==> config.mk <==
export PLATFORM = asap7
export DESIGN_NAME = tama_cmd_sched
export DESIGN_NICKNAME = d
export VERILOG_FILES = /design/src/rtl/tama_cmd_sched.sv
export SDC_FILE = /design/constraint.sdc
export NUM_CORES = 1
export LEC_CHECK = 0
export ABC_AREA = 1
export BUFFER_PORTS_ARGS = -buffer_cell BUFx4_ASAP7_75t_R
export CORE_MARGIN = 0.5
export CORE_UTILIZATION = 40
export CORNER = BC
export CTS_BUF_LIST = BUFx4_ASAP7_75t_R
export DETAILED_ROUTE_END_ITERATION = 7
export GPL_ROUTABILITY_DRIVEN = 0
export PLACE_DENSITY = 0.56
export RECOVER_POWER = 50
export SYNTH_ARGS = -nofsm -noshare
export SYNTH_HDL_FRONTEND = slang
export SYNTH_SLANG_ARGS = --single-unit
export TNS_END_PERCENT = 100
==> constraint.sdc <==
# times in ps, capacitances in fF
create_clock -name clk -period 1164 [get_ports clk]
set_input_delay 174.6 -clock clk [delete_from_list [all_inputs] [get_ports clk]]
set_output_delay 174.6 -clock clk [all_outputs]
set_load 2 [all_outputs]
==> src/rtl/tama_cmd_sched.sv <==
// Command scheduler: merges the UART command FIFO and the edge-detected buttons onto
// the stats `inputs` bus as HOLD/GAP pulses. `define TAMA_WAKE_PRIORITY_EN grants wake first.
module tama_cmd_sched #(
    parameter int FIFO_DEPTH  = 4,
    parameter int HOLD_CYCLES = 4,
    parameter int GAP_CYCLES  = 4
) (
    input  logic                          clk,
    input  logic                          reset,
    input  logic [7:0]                    uart_data,
    input  logic                          uart_valid,
    output logic                          uart_ready,
    input  logic [6:0]                    btn,
    output logic [7:0]                    cmd_out,
    output logic                          busy,
    output logic [$clog2(FIFO_DEPTH):0]   fifo_level,
    output logic [7:0]                    bad_count,
    output logic [7:0]                    drop_count
);
    localparam int PW   = $clog2(FIFO_DEPTH);
    localparam int LW   = PW + 1;
    localparam int CMAX = (HOLD_CYCLES > GAP_CYCLES) ? HOLD_CYCLES : GAP_CYCLES;
    localparam int CW   = $clog2(CMAX) + 1;
    localparam logic [CW-1:0] HOLD_LOAD = CW'(HOLD_CYCLES - 1);
    localparam logic [CW-1:0] GAP_LOAD  = CW'(GAP_CYCLES - 1);

    typedef enum logic [1:0] {S_IDLE = 2'd0, S_HOLD = 2'd1, S_GAP = 2'd2} state_t;

    function automatic logic is_valid_cmd(input logic [7:0] b);
        case (b)
            8'h65, 8'h70, 8'h64, 8'h62, 8'h73, 8'h74, 8'h77: is_valid_cmd = 1'b1;
            default:                                         is_valid_cmd = 1'b0;
        endcase
    endfunction

    function automatic logic [7:0] btn_code(input logic [2:0] idx);
        case (idx)
            3'd0:    btn_code = 8'h65;
            3'd1:    btn_code = 8'h70;
            3'd2:    btn_code = 8'h64;
            3'd3:    btn_code = 8'h62;
            3'd4:    btn_code = 8'h73;
            3'd5:    btn_code = 8'h74;
            3'd6:    btn_code = 8'h77;
            default: btn_code = 8'h00;
        endcase
    endfunction

    state_t          state_r, state_s;
    logic [CW-1:0]   cnt_r, cnt_s;
    logic [7:0]      cmd_r, cmd_s;
    logic            busy_r, rr_r, rr_s;
    logic [7:0]      mem_r [FIFO_DEPTH];
    logic [PW-1:0]   wr_ptr_r, rd_ptr_r;
    logic [LW-1:0]   level_r;
    logic [6:0]      pend_r, pend_s, btn_prev_r, edge_s, drop_s, clr_s;
    logic [7:0]      bad_r, drop_r, head_s;
    logic [8:0]      drop_sum_s;
    logic [3:0]      drop_n_s;
    logic [2:0]      low_idx_s, sel_idx_s;
    logic            fifo_req_s, btn_req_s, wake_btn_s, wake_fifo_s;
    logic            sel_fifo_s, sel_btn_s, rr_upd_s, pop_s, push_s, bad_s, xfer_s;

    assign head_s     = mem_r[rd_ptr_r];
    assign uart_ready = (level_r != LW'(FIFO_DEPTH));
    assign cmd_out    = cmd_r;
    assign busy       = busy_r;
    assign fifo_level = level_r;
    assign bad_count  = bad_r;
    assign drop_count = drop_r;

    // Source selection: wake override, then round-robin, lowest button index first.
    always_comb begin
        fifo_req_s = (level_r != '0);
        btn_req_s  = |pend_r;
        low_idx_s  = 3'd0;
        for (int i = 6; i >= 0; i--) begin
            if (pend_r[i]) begin
                low_idx_s = 3'(i);
            end else begin
                low_idx_s = low_idx_s;
            end
        end
`ifdef TAMA_WAKE_PRIORITY_EN
        wake_btn_s  = pend_r[6];
        wake_fifo_s = fifo_req_s && (head_s == 8'h77);
`else
        wake_btn_s  = 1'b0;
        wake_fifo_s = 1'b0;
`endif
        sel_fifo_s = 1'b0;
        sel_btn_s  = 1'b0;
        sel_idx_s  = low_idx_s;
        rr_upd_s   = 1'b1;
        if (wake_btn_s) begin
            sel_btn_s = 1'b1;
            sel_idx_s = 3'd6;
            rr_upd_s  = 1'b0;
        end else if (wake_fifo_s) begin
            sel_fifo_s = 1'b1;
            rr_upd_s   = 1'b0;
        end else if (fifo_req_s && btn_req_s) begin
            sel_fifo_s = !rr_r;
            sel_btn_s  = rr_r;
        end else if (fifo_req_s) begin
            sel_fifo_s = 1'b1;
        end else if (btn_req_s) begin
            sel_btn_s = 1'b1;
        end else begin
            rr_upd_s = 1'b0;
        end
    end

    // FSM next state, pulse-shaping counter and grant side effects.
    always_comb begin
        state_s = state_r;
        cnt_s   = cnt_r;
        cmd_s   = cmd_r;
        rr_s    = rr_r;
        pop_s   = 1'b0;
        clr_s   = 7'b0000000;
        case (state_r)
            S_IDLE: begin
                if (sel_fifo_s || sel_btn_s) begin
                    state_s = S_HOLD;
                    cnt_s   = HOLD_LOAD;
                    cmd_s   = sel_fifo_s ? head_s : btn_code(sel_idx_s);
                    pop_s   = sel_fifo_s;
                    if (sel_btn_s) begin
                        clr_s[sel_idx_s] = 1'b1;
                    end else begin
                        clr_s = 7'b0000000;
                    end
                    // rr_ptr=1 hands priority to the buttons on the next contention.
                    if (rr_upd_s) begin
                        rr_s = sel_fifo_s;
                    end else begin
                        rr_s = rr_r;
                    end
                end else begin
                    cmd_s = 8'h00;
                end
            end
            S_HOLD: begin
                if (cnt_r == '0) begin
                    state_s = S_GAP;
                    cnt_s   = GAP_LOAD;
                    cmd_s   = 8'h00;
                end else begin
                    cnt_s = cnt_r - CW'(1);
                end
            end
            S_GAP: begin
                if (cnt_r == '0) begin
                    state_s = S_IDLE;
                end else begin
                    cnt_s = cnt_r - CW'(1);
                end
            end
            default: begin
                state_s = S_IDLE;
                cnt_s   = '0;
                cmd_s   = 8'h00;
            end
        endcase
    end

    // UART acceptance, button edges and drop accounting.
    always_comb begin
        xfer_s   = uart_valid && uart_ready;
        push_s   = xfer_s && is_valid_cmd(uart_data);
        bad_s    = xfer_s && !is_valid_cmd(uart_data);
        edge_s   = btn & ~btn_prev_r;
        drop_s   = edge_s & pend_r & ~clr_s;
        pend_s   = (pend_r & ~clr_s) | edge_s;
        drop_n_s = 4'd0;
        for (int i = 0; i < 7; i++) begin
            drop_n_s = drop_n_s + {3'b000, drop_s[i]};
        end
        drop_sum_s = {1'b0, drop_r} + {5'b00000, drop_n_s};
    end

    // Control and status registers.
    always_ff @(posedge clk or posedge reset) begin
        if (reset) begin
            state_r    <= S_IDLE;
            cnt_r      <= '0;
            cmd_r      <= 8'h00;
            busy_r     <= 1'b0;
            rr_r       <= 1'b0;
            wr_ptr_r   <= '0;
            rd_ptr_r   <= '0;
            level_r    <= '0;
            pend_r     <= 7'b0000000;
            btn_prev_r <= 7'b1111111;
            bad_r      <= 8'h00;
            drop_r     <= 8'h00;
        end else begin
            state_r    <= state_s;
            cnt_r      <= cnt_s;
            cmd_r      <= cmd_s;
            busy_r     <= (state_s != S_IDLE);
            rr_r       <= rr_s;
            pend_r     <= pend_s;
            btn_prev_r <= btn;
            wr_ptr_r   <= push_s ? wr_ptr_r + PW'(1) : wr_ptr_r;
            rd_ptr_r   <= pop_s ? rd_ptr_r + PW'(1) : rd_ptr_r;
            case ({push_s, pop_s})
                2'b10:   level_r <= level_r + LW'(1);
                2'b01:   level_r <= level_r - LW'(1);
                default: level_r <= level_r;
            endcase
            bad_r  <= (bad_s && bad_r != 8'hFF) ? bad_r + 8'h01 : bad_r;
            drop_r <= drop_sum_s[8] ? 8'hFF : drop_sum_s[7:0];
        end
    end

    // FIFO storage; contents are don't-care until written.
    always_ff @(posedge clk) begin
        if (push_s) begin
            mem_r[wr_ptr_r] <= uart_data;
        end
    end
endmodule

Word-level counts from Yosys, hierarchy flattened
Memories as Yosys holds them, arrays and structs flattened. Index checks and enable logic that the tools add are counted.

Multiplexer cells: 39. Div/mod/pow operators: 0. Eq/ne operators: 22. Reduce and logical (&&, ||, !) cells: 20. Shift operators: 0. Bitwise logic cells: 8. Add/sub/neg operators: 13. Magnitude comparators: 2. Multiply operators: 0.

Operators with widths (number): $eq A8 B7 Y1 const B (7); $pmux W7 S7 (1); $mux W8 (4); $mux W3 (10); $and A7 B7 Y7 (4); $pmux W8 S3 (1); $mux W7 (3); $not A7 Y7 (2); $reduce_or A7 Y1 (2); $mux W1 (13); $add A4 B1 Y4 (3); $add A8 B4 Y9 (1); $eq A3 B3 Y1 const B (3); $pmux W3 S3 (1); $add A8 B1 Y8 const B (1); $ne A8 B8 Y1 const B (1); $or A7 B7 Y7 (1); $eq A3 B2 Y1 const B (2); $logic_and A1 B1 Y1 (6); $logic_not A3 Y1 (2); $mux W2 (3); $ne A2 B2 Y1 const B (3); $pmux W2 S3 (1); $pmux W3 S2 (1); other kinds (21) (28).

Logic and storage cells: 117. Bits in writable memories: 32. Input port bits: 18. Memories kept: 1. Output and inout bits: 29. Latch bits: 0. Bits in registers: 52. Bits in read-only memories: 0.

Memories: mem_r (words 4, width 8, rd ports 1, clocked after memory_dff 0, wr ports 1, line 53) `logic [7:0] mem_r [FIFO_DEPTH];`.

Logic depth before layout (Yosys ltp)
Gate-level depths: netlist (run 1).

Depth after elaboration: 24. Mapped depth: 21. Mapped depth without buffers: 21.

Least setup slack after synthesis (run 1)
OpenSTA, ideal clock, no wires.

Path type: input to register. Start: input btn[2]. End: register drop_r[2] (netlist: drop_count[2]). Required time: 1148.9 ps. Cell stages on the path: 13. Arrival time: 466.6 ps. Buffers on the path: 0. Setup slack: 682.2 ps. Setup time: 15.1 ps. Path through: NAND3x1 > FAx1 > FAx1 > INVx1 > FAx1 > INVx1 > NAND3x1 > FAx1 > INVx1 > OA211x2 > NOR2x1 > NAND2x1 > NAND2x1.

Cells in the longest elaborated chain, start to end: 10.

Ends and longest elaborated chain: start: declaration (line 13) `input logic [6:0] btn,`; $and A7 B7 Y7 (line 173) `edge_s = btn & ~btn_prev_r;`; $and A7 B7 Y7 (2 in a row) (line 174) `drop_s = edge_s & pend_r & ~clr_s;`; $add A2 B1 Y3 (line 178) `drop_n_s = drop_n_s + {3'b000, drop_s[i]};`; $add A3 B1 Y4 (line 178); $add A4 B1 Y4 (3 in a row) (line 178); $add A8 B4 Y9 (line 180) `drop_sum_s = {1'b0, drop_r} + {5'b00000, drop_n_s};`; $mux W8 (line 214) `drop_r <= drop_sum_s[8] ? 8'hFF : drop_sum_s[7:0];`; end signal: assignment (line 214); end: declaration (line 57) `logic [7:0] bad_r, drop_r, head_s;`.

No other way between the ends. A chain may end at the register's enable or synchronous reset.

Final worst setup path (run 1)
Start: register pend_r[1]. End: register drop_r[3] (netlist: drop_count[3]).

Cells in the longest elaborated chain, start to end: 19. Elaborated cells between the ends (all ways): 28. Classes of those cells: add/sub: 7; order compare: 2; mux: 12; bitwise: 3; reduce/logical: 4.

Ends and longest elaborated chain: start: declaration (line 56) `logic [6:0] pend_r, pend_s, btn_prev_r, edge_s, drop_s, clr_s;`; start signal: assignment (line 204) `pend_r <= pend_s;`; $mux W3 (2 in a row) (line 78) `if (pend_r[i]) begin`; $lt A3 B4 Y1 (not written as such) or $ge A3 B1 Y1 (tied branches) (line 130) `clr_s[sel_idx_s] = 1'b1;`; $logic_and A1 B1 Y1 (not written as such) (line 130); $mux W1 (not written as such) (line 130); $demux W1 S3 (line 130); $mux W7 (line 129) `if (sel_btn_s) begin`; $mux W7 (line 124) `if (sel_fifo_s || sel_btn_s) begin`; $mux W7 (line 122) `case (state_r)`; $not A7 Y7 (line 174); $and A7 B7 Y7 * (line 174); $add A1 B1 Y2 (line 178); $add A2 B1 Y3 (line 178); $add A3 B1 Y4 (line 178); $add A4 B1 Y4 (2 in a row) (line 178); $add A4 B1 Y4 * (line 178); $add A8 B4 Y9 * (line 180); $mux W8 * (line 214).

Mark *: on every way between the ends. The rest lies on a longest branch, timed or not.

==> results of run 1 <==
placed cells by master (no fill, tap or decap), types with 5 or more instances in the layout:
cell / n
NAND2x1_ASAP7_75t_R: 55
BUFx4_ASAP7_75t_R: 58
XOR2x2_ASAP7_75t_R: 18
NAND3x1_ASAP7_75t_R: 5
DFFASRHQNx1_ASAP7_75t_R: 52
NOR2x1_ASAP7_75t_R: 39
DFFHQNx1_ASAP7_75t_R: 32
AOI21x1_ASAP7_75t_R: 12
INVx1_ASAP7_75t_R: 81
AND3x1_ASAP7_75t_R: 11
AND2x2_ASAP7_75t_R: 10
OA21x2_ASAP7_75t_R: 15
OAI21x1_ASAP7_75t_R: 35
AO21x1_ASAP7_75t_R: 58
TIEHIx1_ASAP7_75t_R: 52
path summary, 6_finish.rpt:
kind / startpoint / to / slack (ps) / cells after the start
worst max-delay path: pend_r[1]$_DFF_PP0_ / drop_count[3]$_DFF_PP0_ / 644 / 21
worst min-delay path: mem_r[0][5]$_DFFE_PP_ / mem_r[0][5]$_DFFE_PP_ / 34 / 1
worst max register to register: pend_r[1]$_DFF_PP0_ / drop_count[3]$_DFF_PP0_ / 644 / 21
worst min register to register: mem_r[0][5]$_DFFE_PP_ / mem_r[0][5]$_DFFE_PP_ / 34 / 1
max in group asynchronous: reset / btn_prev_r[6]$_DFF_PP1_ / 909 / 3
min in group asynchronous: reset / bad_count[3]$_DFFE_PP0P_ / 183 / 3
layer usage:
metal / global-route usage (%) / vias to the layer above / part of all wire, %
M7: 0 / - / 0
M6: 0 / 0 / 0
M5: 2.74 / 0 / 2.8
M4: 1.91 / 36 / 4.0
M3: 14.6 / 122 / 50
M2: 17.2 / 2288 / 43
M1: - / 1626 / -
area by class of cell:
cell class / instances / area [sq um] / share of cell area [%]
tap: 94 / 2.74 / 3.65
clock inverter: 4 / 0.335 / 0.447
timing repair buffer: 47 / 4.77 / 6.36
multi-input combinational: 291 / 30.8 / 41.1
inverter: 85 / 3.79 / 5.05
clock buffer: 12 / 1.22 / 1.63
tie: 52 / 2.27 / 3.03
sequential: 84 / 29.0 / 38.7
power groups by stage:
stage | Clock (mW) | Combinational, mW | Sequential [mW]
4_1_cts | 0.0665 | 0.217 | 0.175
5_1_grt | 0.0698 | 0.226 | 0.177
3_3_place_gp | 0 | 0.216 | 0.179
2_1_floorplan | 0 | 0.185 | 0.168
3_5_place_dp | 0 | 0.217 | 0.179
6_report | 0.0651 | 0.215 | 0.175
cell usage after synthesis (2+ instances only):
library cell             count
XOR2x2_ASAP7_75t_R          18
AOI21x1_ASAP7_75t_R         12
NOR2x2_ASAP7_75t_R           5
NAND3x1_ASAP7_75t_R          5
NOR3x1_ASAP7_75t_R           2
INVx2_ASAP7_75t_R            3
AND2x2_ASAP7_75t_R          10
AO21x1_ASAP7_75t_R          58
XOR2x1_ASAP7_75t_R           2
OAI21x1_ASAP7_75t_R         35
AND3x4_ASAP7_75t_R           4
DFFASRHQNx1_ASAP7_75t_R     52
OR2x2_ASAP7_75t_R            2
INVx1_ASAP7_75t_R           81
DFFHQNx1_ASAP7_75t_R        32
BUFx2_ASAP7_75t_R            5
NOR2x1_ASAP7_75t_R          38
BUFx3_ASAP7_75t_R            3
NAND2x1_ASAP7_75t_R         54
NAND2x2_ASAP7_75t_R          2
OAI22x1_ASAP7_75t_R          3
BUFx12f_ASAP7_75t_R          5
FAx1_ASAP7_75t_R             4
AO32x1_ASAP7_75t_R           4
OA21x2_ASAP7_75t_R          15
AND3x1_ASAP7_75t_R          11
BUFx6f_ASAP7_75t_R           2
cell families after synthesis:
kind of cell,after synthesis,synth area share [%]
and+or+nand+nor,137,20.4
AOI/OAI and AO/OA,129,20.0
buffers and inverters,100,9.12
DFF,84,44.0
xor gates and xnor gates,21,5.14
adders and majority gates,4,1.24
other,1,0.0662
registers in the layout, summed over array words and instances, names as in the netlist:
register	cells
bad_count	8
btn_prev_r	7
busy	1
cmd_out	8
cnt_r	3
drop_count	8
fifo_level	3
mem_r	32
pend_r	7
rd_ptr_r	2
rr_r	1
state_r	2
wr_ptr_r	2
==> reports/results.md, run 1 <==
* number of buffer and inverter instances along the worst setup path: 6
* run status: completed
* total setup violations reported at the end of the flow: 0
* wire length of the first global-routing pass: 1.83 mm
* share of total power in combinational logic: 47.3%
* worst slack after detailed placement: 637 ps
* delay contributed by the slowest stage of the critical path: 57 ps
* Die Wd: 13.8 microns
* data required time at the worst endpoint: 1200 ps
* worst hold slack: 34.2 ps
* total track usage: 7.43%
* max-slew violation count: 0
* Iter 0 DRT Violations: 96
* final layout net count: 592
* proportion of synthesized flip-flops having asynchronous set or reset: 61.9%
* length of routed M4 wiring: 44 microns
* DR pass1 iterations: 2
* Reg clk slew, reported paths: 19 ps
* Mean Syn Cell Area: 0.139 sq um
* die span in y: 13.8 microns
* sequential share of power: 38.4%
* kind of critical path: reg -> reg
* H-tree depth: 3
* via count: 4072
* final cycle utilization of the critical path: 44.6%
* Peak Freq: 1920 MHz
* maximum number of pins on one net before global-route repair: 53
* unrepaired setup endpoints after global routing: false
* Total Wirelength: 1.09 mm
* slowest cell on the critical path: FAx1_ASAP7_75t_R
* wl on M2: 472 microns
* area fraction of the dominant cell type after synthesis: 29.8%
* Clock power frac: 14.3%
* warning count from the yosys run: 1
* Ports: 47
* pwr dens: 6070 nW/um^2
* final number of hold-violating endpoints: 0
* max-slew headroom at the worst pin: 44.1%
* post-layout utilization of the core: 46.2%
* nature of the critical path startpoint: flop
* area enclosed by the die boundary: 192 sq um
* flip-flop cell with the highest count after synthesis: DFFASRHQNx1_ASAP7_75t_R
* type of the most critical hold path: reg -> reg
* Syn Inst Count: 476
* vias in the first global route: 3961
* fin area: 75.0 sq um
* wire length on M3: 546 microns
* insertion delay of the later-clocked pin in the worst-skew pair: 49 ps
* cells traversed along the worst timing path: NAND2x1, INVx1, NAND2x1, NOR2x1, INVx1, AND2x2, INVx1, OA21x2, NAND3x1, FAx1, FAx1, INVx1, FAx1, INVx1, NAND3x1, FAx1, INVx1, OA211x2, NOR2x1, NAND2x1, NAND2x1
* core region area: 162 sq um
* placed cell count: 653
* residual overflow from global routing: 0
* maximum buffer depth of the clock tree: 2
* number of antenna-violating nets in the routed design: 0
* number of buffers created by CTS: 9
* final setup skew: 3.87 ps
* final setup margin: 644 ps
* crit end category: flop
* final period demand of the worst path: 520 ps
* Num Clock Sinks: 84
* HPWL reported at the end of detailed placement: 833 microns
* count of non-filler cells in the finished layout: 669
* total chip power: 0.455 mW
* switching power as a share of total power: 37.9%
* layout cell share with drive strength beyond 1: 21.7%
* initial core utilization: 40.7%
* TritonCTS clock tree: built
* cell with the most instances on the worst path: INVx1_ASAP7_75t_R
* Internal Pwr Total: 0.282 mW
* static power due to leakage: 41.4 nW
* share of the yosys chip area belonging to registers: 44.0%
* remaining routing DRC violations: 0
* number of inserted diodes: 0
* number of buffers inserted to repair setup after CTS: 0
* Post-CTS Resized: 0
* Switch Pwr: 0.173 mW
* highest ir drop seen on vdd: 1090 uV
* transition time of the tightest slew-check pin: 179 ps
* number of register bits inferred by synthesis: 84
* Max FO, Critical Path: 5
* master cell of the clock root buffer: BUFx4_ASAP7_75t_R
* final routed wire length divided by cell count: 1.63 microns
* number of buffer cells added on primary ports: 46
* crit path DAT: 555 ps
* library cell with the largest summed area after synthesis: DFFASRHQNx1_ASAP7_75t_R
* detail-routed via count per cell: 6.09
* number of different library cells in the post-synthesis netlist: 36
* number of inserted filler cells in the final layout: 872
* placed standard-cell area: 73.6 sq um
* Mapped Area: 66.0 sq um
* count of hold buffers inserted by post-cts repair: 0
* area growth from synthesis to final layout: 13.6%
* max cap viols: 0
* gate family responsible for the most delay along the worst path: adder cells
* TNS Setup: 0 ps
* main area contributors after synthesis: DFFASRHQNx1_ASAP7_75t_R, DFFHQNx1_ASAP7_75t_R, AO21x1_ASAP7_75t_R, NAND2x1_ASAP7_75t_R, OAI21x1_ASAP7_75t_R
* number of cell rows: 47
Note: power is estimated with default switching activity, not from simulation.
==> inputs of run 2 (changes only) <==
- clock period: 1164 -> 540 ps (I/O delays scaled with it)
==> run 2 against run 1 <==
Worst setup slack worse by 600 ps. Cell count rose by 0.15%. Via count down 0.20%. Clock skew down 0.12 ps. Power is 120% higher. Global-route usage is 0.15 points higher. Fmax increased by 4.9%. Clock-buffer cell count fell by 3. Non-clock buffer count rose by 1. Sequential share of layout area about the same. Sequential power rose by 120%. Critical path type unchanged. Largest cell class unchanged.
==> reports/results.md, run 2 (synthesized netlist as in run 1, its figures left out) <==
* count of non-filler cells in the finished layout: 670, +0.15%
* depth of the most critical reg-to-reg path: 21, unchanged
* length of routed M4 wiring: 53 microns, +20%
* final number of hold-violating endpoints: 0, unchanged
* Peak Freq: 2020 MHz, +4.9%
* number of buffers created by CTS: 9, unchanged
* placed standard-cell area: 73.7 sq um, +0.12%
* core region area: 162 sq um, unchanged
* Num Clock Sinks: 84, unchanged
* type of the most critical hold path: reg -> reg
* highest ir drop seen on vdd: 2520 uV, +130%
* total setup violations reported at the end of the flow: 0, unchanged
* count of hold buffers inserted by post-cts repair: 0, unchanged
* Iter 0 DRT Violations: 50, -48%
* maximum buffer depth of the clock tree: 2, unchanged
* insertion delay of the later-clocked pin in the worst-skew pair: 49 ps, about the same
* worst flop-to-flop path startpoint: pend_r[1]$_DFF_PP0_
* crit path DAT: 532 ps, -23 ps
* vias in the first global route: 3947, -0.35%
* max-slew headroom at the worst pin: 31.8%, -12 points
* setup slack, reg-to-reg: 45 ps, -600 ps
* area enclosed by the die boundary: 192 sq um, unchanged
* most common cell after layout, fill and taps aside: INVx1_ASAP7_75t_R
* via count: 4064, -0.20%
* sequential share of power: 38.5%, about the same
* master cell of the clock root buffer: BUFx4_ASAP7_75t_R
* nature of the critical path startpoint: flop
* end point of the critical path: drop_count[3]$_DFF_PP0_
* most frequent cells in the layout: INVx1_ASAP7_75t_R, AO21x1_ASAP7_75t_R, NAND2x1_ASAP7_75t_R, BUFx4_ASAP7_75t_R
* Clock power frac: 13.7%, -0.6 points
* worst hold slack: 33.7 ps, -0.492 ps
* Max FO, Critical Path: 5, unchanged
* number of inserted diodes: 0, unchanged
* cell with the most instances on the worst path: INVx1_ASAP7_75t_R
* final period demand of the worst path: 495 ps, -24.1 ps
* TritonCTS clock tree: built
* worst slack after detailed placement: 52.4 ps, -585 ps
* cells traversed along the worst timing path: NAND2x1, INVx1, NAND2x1, NOR2x1, INVx1, AND2x2, INVx1, OA21x2, NAND3x1, FAx1, FAx1, INVx1, FAx1, INVx1, NAND3x1, FAx1, INVx1, OA211x2, NOR2x1, NAND2x1, NAND2x1
* DR pass1 iterations: 2, unchanged
* number of buffer and inverter instances along the worst setup path: 6, unchanged
* static power due to leakage: 41.2 nW, -0.34%
* die span in y: 13.8 microns, unchanged
* WP depth: 21, unchanged
* total chip power: 0.979 mW, +120%
* kind of critical path: reg -> reg
* total track usage: 7.58%, +0.15 points
* H-tree depth: 3, unchanged
* wire length on M3: 555 microns, +1.6%
* delay contributed by the slowest stage of the critical path: 57 ps, about the same
* number of buffer cells added on primary ports: 46, unchanged
* number of cell rows: 47, unchanged
* gate family responsible for the most delay along the worst path: simple AND/OR/NAND/NOR gates
* max-slew violation count: 0, unchanged
* largest reg by FF count: mem_r
* detail-routed via count per cell: 6.07, -0.35%
* area growth from synthesis to final layout: 13.7%
* maximum number of pins on one net before global-route repair: 33, -38%
* uppermost metal layer occupied by signal nets: M5
* slowest cell on the critical path: DFFASRHQNx1_ASAP7_75t_R
* Die Wd: 13.8 microns, unchanged
* placed cell count: 654, +0.15%
* Switch Pwr: 0.378 mW, +120%
* Ports: 47, unchanged
* Setup crit start: pend_r[1]$_DFF_PP0_
* HPWL reported at the end of detailed placement: 843 microns, +1.2%
* number of flip-flops in the largest register: 32, unchanged
* fin area: 75.1 sq um, +0.12%
* wire length of the first global-routing pass: 1.85 mm, +1.1%
* remaining routing DRC violations: 0, unchanged
* switching power as a share of total power: 38.6%, +0.67 points
* Reg clk slew, reported paths: 20 ps, +2 ps
* wl on M2: 461 microns, -2.3%
* Critical R2R Capture: drop_count[3]$_DFF_PP0_
* final layout net count: 593, +0.17%
* unrepaired setup endpoints after global routing: false
* post-layout utilization of the core: 46.2%, +0.054 points
* max cap viols: 0, unchanged
* TNS Setup: 0 ps, unchanged
* number of buffers inserted to repair setup after CTS: 0, unchanged
* Post-CTS Resized: 0, unchanged
* final setup margin: 44.5 ps, -600 ps
* residual overflow from global routing: 0, unchanged
* final setup skew: 3.75 ps, -0.122 ps
* run status: completed
* final cycle utilization of the critical path: 91.8%, +47 points
* initial core utilization: 40.7%, unchanged
* transition time of the tightest slew-check pin: 218 ps, +39.3 ps
* data required time at the worst endpoint: 577 ps, -623 ps
* final routed wire length divided by cell count: 1.64 microns, +0.40%
* pwr dens: 13000 nW/um^2, +110%
* share of total power in combinational logic: 47.8%, +0.5 points
* Total Wirelength: 1.10 mm, +0.55%
* layout cell share with drive strength beyond 1: 21.2%, -0.56 points
* crit end category: flop
* number of antenna-violating nets in the routed design: 0, unchanged
* Internal Pwr Total: 0.601 mW, +110%
run 2: area by class of cell:
cell class                      instances  area (sq um)
Multi-Input combinational cell        291          30.7
Clock inverter                          7         0.744
Tie cell                               52          2.27
Tap cell                               94          2.74
Sequential cell                        84          29.0
Timing Repair Buffer                   48          4.86
Fill cell                             872          87.3
Clock buffer                            9         0.919
Inverter                               85          3.76
run 2: worst min-delay path by stage:
stage                           from                       to  slack (ps)  cells after the start
2_1_floorplan  mem_r[3][5]$_DFFE_PP_    mem_r[3][5]$_DFFE_PP_          32                      1
6_report       mem_r[3][5]$_DFFE_PP_    mem_r[3][5]$_DFFE_PP_          34                      1
3_3_place_gp   mem_r[3][5]$_DFFE_PP_    mem_r[3][5]$_DFFE_PP_          33                      1
3_5_place_dp   mem_r[3][5]$_DFFE_PP_    mem_r[3][5]$_DFFE_PP_          33                      1
5_1_grt                       btn[1]  btn_prev_r[1]$_DFF_PP1_          30                      1
4_1_cts                       btn[6]  btn_prev_r[6]$_DFF_PP1_          34                      1
run 2: worst reg2reg max path: stages, from the launching register on:
cell	delay, ps
DFFASRHQNx1_ASAP7_75t_R	57
NAND2x1_ASAP7_75t_R	32
INVx1_ASAP7_75t_R	12
NAND2x1_ASAP7_75t_R	12
NOR2x1_ASAP7_75t_R	16
INVx1_ASAP7_75t_R	18
AND2x2_ASAP7_75t_R	19
INVx1_ASAP7_75t_R	8
OA21x2_ASAP7_75t_R	19
NAND3x1_ASAP7_75t_R	14
FAx1_ASAP7_75t_R	48
FAx1_ASAP7_75t_R	34
INVx1_ASAP7_75t_R	13
FAx1_ASAP7_75t_R	47
INVx1_ASAP7_75t_R	14
NAND3x1_ASAP7_75t_R	13
FAx1_ASAP7_75t_R	18
INVx1_ASAP7_75t_R	13
OA211x2_ASAP7_75t_R	25
NOR2x1_ASAP7_75t_R	17
NAND2x1_ASAP7_75t_R	22
NAND2x1_ASAP7_75t_R	12
run 2: routing by layer:
layer  vias up  GRT usage [%]
M1        1628              -
M2        2274           17.3
M3         126           15.2
M4          36           1.95
M5           0           2.72
M6           0              0
M7           -              0
run 2: power groups by stage:
stage               clock [mW]  sequential [mW]  combinational, mW
floorplan                    0            0.362              0.400
global placement             0            0.385              0.470
detailed placement           0            0.386              0.472
CTS                      0.138            0.378              0.473
global route             0.145            0.382              0.491
finish                   0.134            0.377              0.468
==> inputs of run 3 (changes only) <==
- ABC_AREA: 1 -> not set
- PLACE_DENSITY: 0.56 -> 0.57
==> run 3 against run 2 <==
Fmax fell by 1.6%. Critical endpoint is now drop_count[5]$_DFF_PP0_. Combinational power is 26% lower. Cell count shrank 4.2%. Clock-buffer cell count grew 2. Clock power about the same. Global-route usage rose by 0.13 points.
==> reports/results.md, run 3 <==
* Syn Inst Count: 441, -7.4%
* maximum number of pins on one net before global-route repair: 36, +9.1%
* flip-flop cell with the highest count after synthesis: DFFASRHQNx1_ASAP7_75t_R
* max-slew violation count: 0, unchanged
* number of flip-flops in the largest register: 32, unchanged
* number of cell rows: 46, -2.1%
* Num Clock Sinks: 84, unchanged
* Post-CTS Resized: 0, unchanged
* number of different library cells in the post-synthesis netlist: 42, +17%
* Reg clk slew, reported paths: 18 ps, -2 ps
* residual overflow from global routing: 0, unchanged
* library cell with the largest summed area after synthesis: DFFASRHQNx1_ASAP7_75t_R
* post-layout utilization of the core: 47.2%, +1.0 points
* total chip power: 0.813 mW, -17%
* number of buffer cells added on primary ports: 46, unchanged
* cell with the most instances on the worst path: FAx1_ASAP7_75t_R
* Peak Freq: 1990 MHz, -1.6%
* number of buffers created by CTS: 9, unchanged
* final layout net count: 567, -4.4%
* final period demand of the worst path: 503 ps, +7.85 ps
* run status: completed
* Max FO, Critical Path: 5, unchanged
* largest reg by FF count: mem_r
* wire length of the first global-routing pass: 1.77 mm, -4.4%
* DR pass1 iterations: 2, unchanged
* number of register bits inferred by synthesis: 84, unchanged
* area enclosed by the die boundary: 183 sq um, -4.7%
* warning count from the yosys run: 1, unchanged
* master cell of the clock root buffer: BUFx4_ASAP7_75t_R
* max-slew headroom at the worst pin: 19.9%, -12 points
* H-tree depth: 3, unchanged
* proportion of synthesized flip-flops having asynchronous set or reset: 61.9%, unchanged
* number of buffers inserted to repair setup after CTS: 0, unchanged
* detail-routed via count per cell: 6.37, +5.0%
* layout cell share with drive strength beyond 1: 30.5%, +9.4 points
* number of inserted diodes: 0, unchanged
* final cycle utilization of the critical path: 93.2%, +1.5 points
* final setup skew: 3.26 ps, -0.491 ps
* transition time of the tightest slew-check pin: 256 ps, +38.1 ps
* Mean Syn Cell Area: 0.142 sq um, +2.5%
* cell with the most instances after synthesis: INVx1_ASAP7_75t_R
* unrepaired setup endpoints after global routing: false
* delay contributed by the slowest stage of the critical path: 59 ps, +2 ps
* cells traversed along the worst timing path: NAND3x2, AOI21x1, OA211x2, AOI21x1, AND3x1, INVx1, FAx1, FAx1, INVx1, FAx1, OR3x1, AO21x2, FAx1, INVx1, MAJx2, NOR2x1, AND3x1, OR3x1, AND2x2
* area fraction of the dominant cell type after synthesis: 31.4%, +1.6 points
* crit end category: flop
* core region area: 155 sq um, -4.6%
* kind of critical path: reg -> reg
* commonest cells in the synthesized netlist: INVx1_ASAP7_75t_R, DFFASRHQNx1_ASAP7_75t_R, AO21x1_ASAP7_75t_R
* remaining routing DRC violations: 0, unchanged
* maximum buffer depth of the clock tree: 2, unchanged
* Ports: 47, unchanged
* main area contributors after synthesis: DFFASRHQNx1_ASAP7_75t_R, DFFHQNx1_ASAP7_75t_R, AO21x1_ASAP7_75t_R, INVx1_ASAP7_75t_R, XNOR2x2_ASAP7_75t_R
* die span in y: 13.5 microns, -2.4%
* via count: 4088, +0.59%
* total track usage: 7.71%, +0.13 points
* max cap viols: 0, unchanged
* static power due to leakage: 43.6 nW, +5.7%
* data required time at the worst endpoint: 576 ps, about the same
* number of antenna-violating nets in the routed design: 0, unchanged
* most common cell after layout, fill and taps aside: INVx1_ASAP7_75t_R
* Mapped Area: 62.7 sq um, -5.1%
* insertion delay of the later-clocked pin in the worst-skew pair: 49 ps, about the same
* nature of the critical path startpoint: flop
* area growth from synthesis to final layout: 16.7%
* slowest cell on the critical path: DFFASRHQNx1_ASAP7_75t_R
* TritonCTS clock tree: built
* crit path DAT: 539 ps, +7 ps
* pwr dens: 11100 nW/um^2, -15%
* final routed wire length divided by cell count: 1.67 microns, +2.1%
* Total Wirelength: 1.08 mm, -2.2%
* TNS Setup: 0 ps, unchanged
* count of hold buffers inserted by post-cts repair: 0, unchanged
* Die Wd: 13.5 microns, -2.4%
* type of the most critical hold path: reg -> reg
* initial core utilization: 40.5%, -0.19 points
* HPWL reported at the end of detailed placement: 829 microns, -1.6%
* final number of hold-violating endpoints: 0, unchanged
* share of the yosys chip area belonging to registers: 46.3%, +2.3 points
* vias in the first global route: 3802, -3.7%
* highest ir drop seen on vdd: 2050 uV, -18%
* Iter 0 DRT Violations: 64, +28%
* total setup violations reported at the end of the flow: 0, unchanged
* most frequent cells in the layout: INVx1_ASAP7_75t_R, BUFx4_ASAP7_75t_R, DFFASRHQNx1_ASAP7_75t_R, TIEHIx1_ASAP7_75t_R, AO21x1_ASAP7_75t_R
==> run 3: final cells by class <==
class                           instances  area, sq um
Inverter                               65         2.87
Clock buffer                           11         1.12
Multi-Input combinational cell        275         29.1
Clock inverter                          5        0.350
Tap cell                               92         2.68
Sequential cell                        84         29.0
Timing Repair Buffer                   58         5.74
Fill cell                             801         81.8
Tie cell                               52         2.27
==> run 3: cell families (layout without fill, tap and decap cells) <==
logic type	count (synthesis)	count (layout)	synth area share, %
compound gates	102	102	17.7
xor+xnor	21	21	5.42
fa+ha+maj	7	7	1.93
buf+inv	81	139	7.14
flops	84	84	46.3
other cells	1	52	0.0698
simple gates	145	145	21.4
==> run 3: worst paths after layout <==
path | from | endpoint | slack (ps) | depth (start not counted)
max | fifo_level[1]$_DFFE_PP0P_ | drop_count[5]$_DFF_PP0_ | 37 | 19
min | mem_r[3][6]$_DFFE_PP_ | mem_r[3][6]$_DFFE_PP_ | 34 | 1
max reg2reg | fifo_level[1]$_DFFE_PP0P_ | drop_count[5]$_DFF_PP0_ | 37 | 19
min reg2reg | mem_r[3][6]$_DFFE_PP_ | mem_r[3][6]$_DFFE_PP_ | 34 | 1
max in group asynchronous | reset | btn_prev_r[5]$_DFF_PP1_ | 351 | 2
min in group asynchronous | reset | bad_count[5]$_DFFE_PP0P_ | 90 | 2
==> run 3: per-layer routing <==
| metal | global-route usage [%] | up-vias | wire length (microns) |
|---|---|---|---|
| M6 | 0 | 0 | 0 |
| M1 | - | 1600 | - |
| M4 | 1.81 | 54 | 50 |
| M7 | 0 | - | 0 |
| M3 | 15.4 | 142 | 542 |
| M5 | 3.00 | 0 | 36 |
| M2 | 17.5 | 2292 | 445 |
==> run 3: per-stage QoR <==
stage          worst slack, ps  cell area (sq um)  instances  hold slack, ps
3_3_place_gp              21.8               71.6        624            34.2
3_5_place_dp              12.8               71.6        624            34.2
4_1_cts                   10.0               73.1        640            33.1
6_report                  36.7               73.2        642            34.3
2_1_floorplan             5.37               64.9        492            33.2
5_1_grt                   15.5               73.2        642            30.2
==> run 3: worst max-delay path: cells and delay by family, from the launching register on <==
| kind | cells | cell delay, ps |
|---|---|---|
| and+or+nand+nor | 7 | 140 |
| buffers and inverters | 3 | 34 |
| AOI/OAI and AO/OA | 4 | 78 |
| adders and majority gates | 5 | 177 |
| DFF | 1 | 59 |
==> run 3: report_power, final <==
part | total, mW | internal, mW | switching (mW)
combinational | 0.345 | 0.199 | 0.145
sequential | 0.334 | 0.282 | 0.0517
clock | 0.135 | 0.0528 | 0.0821
total | 0.813 | 0.534 | 0.279
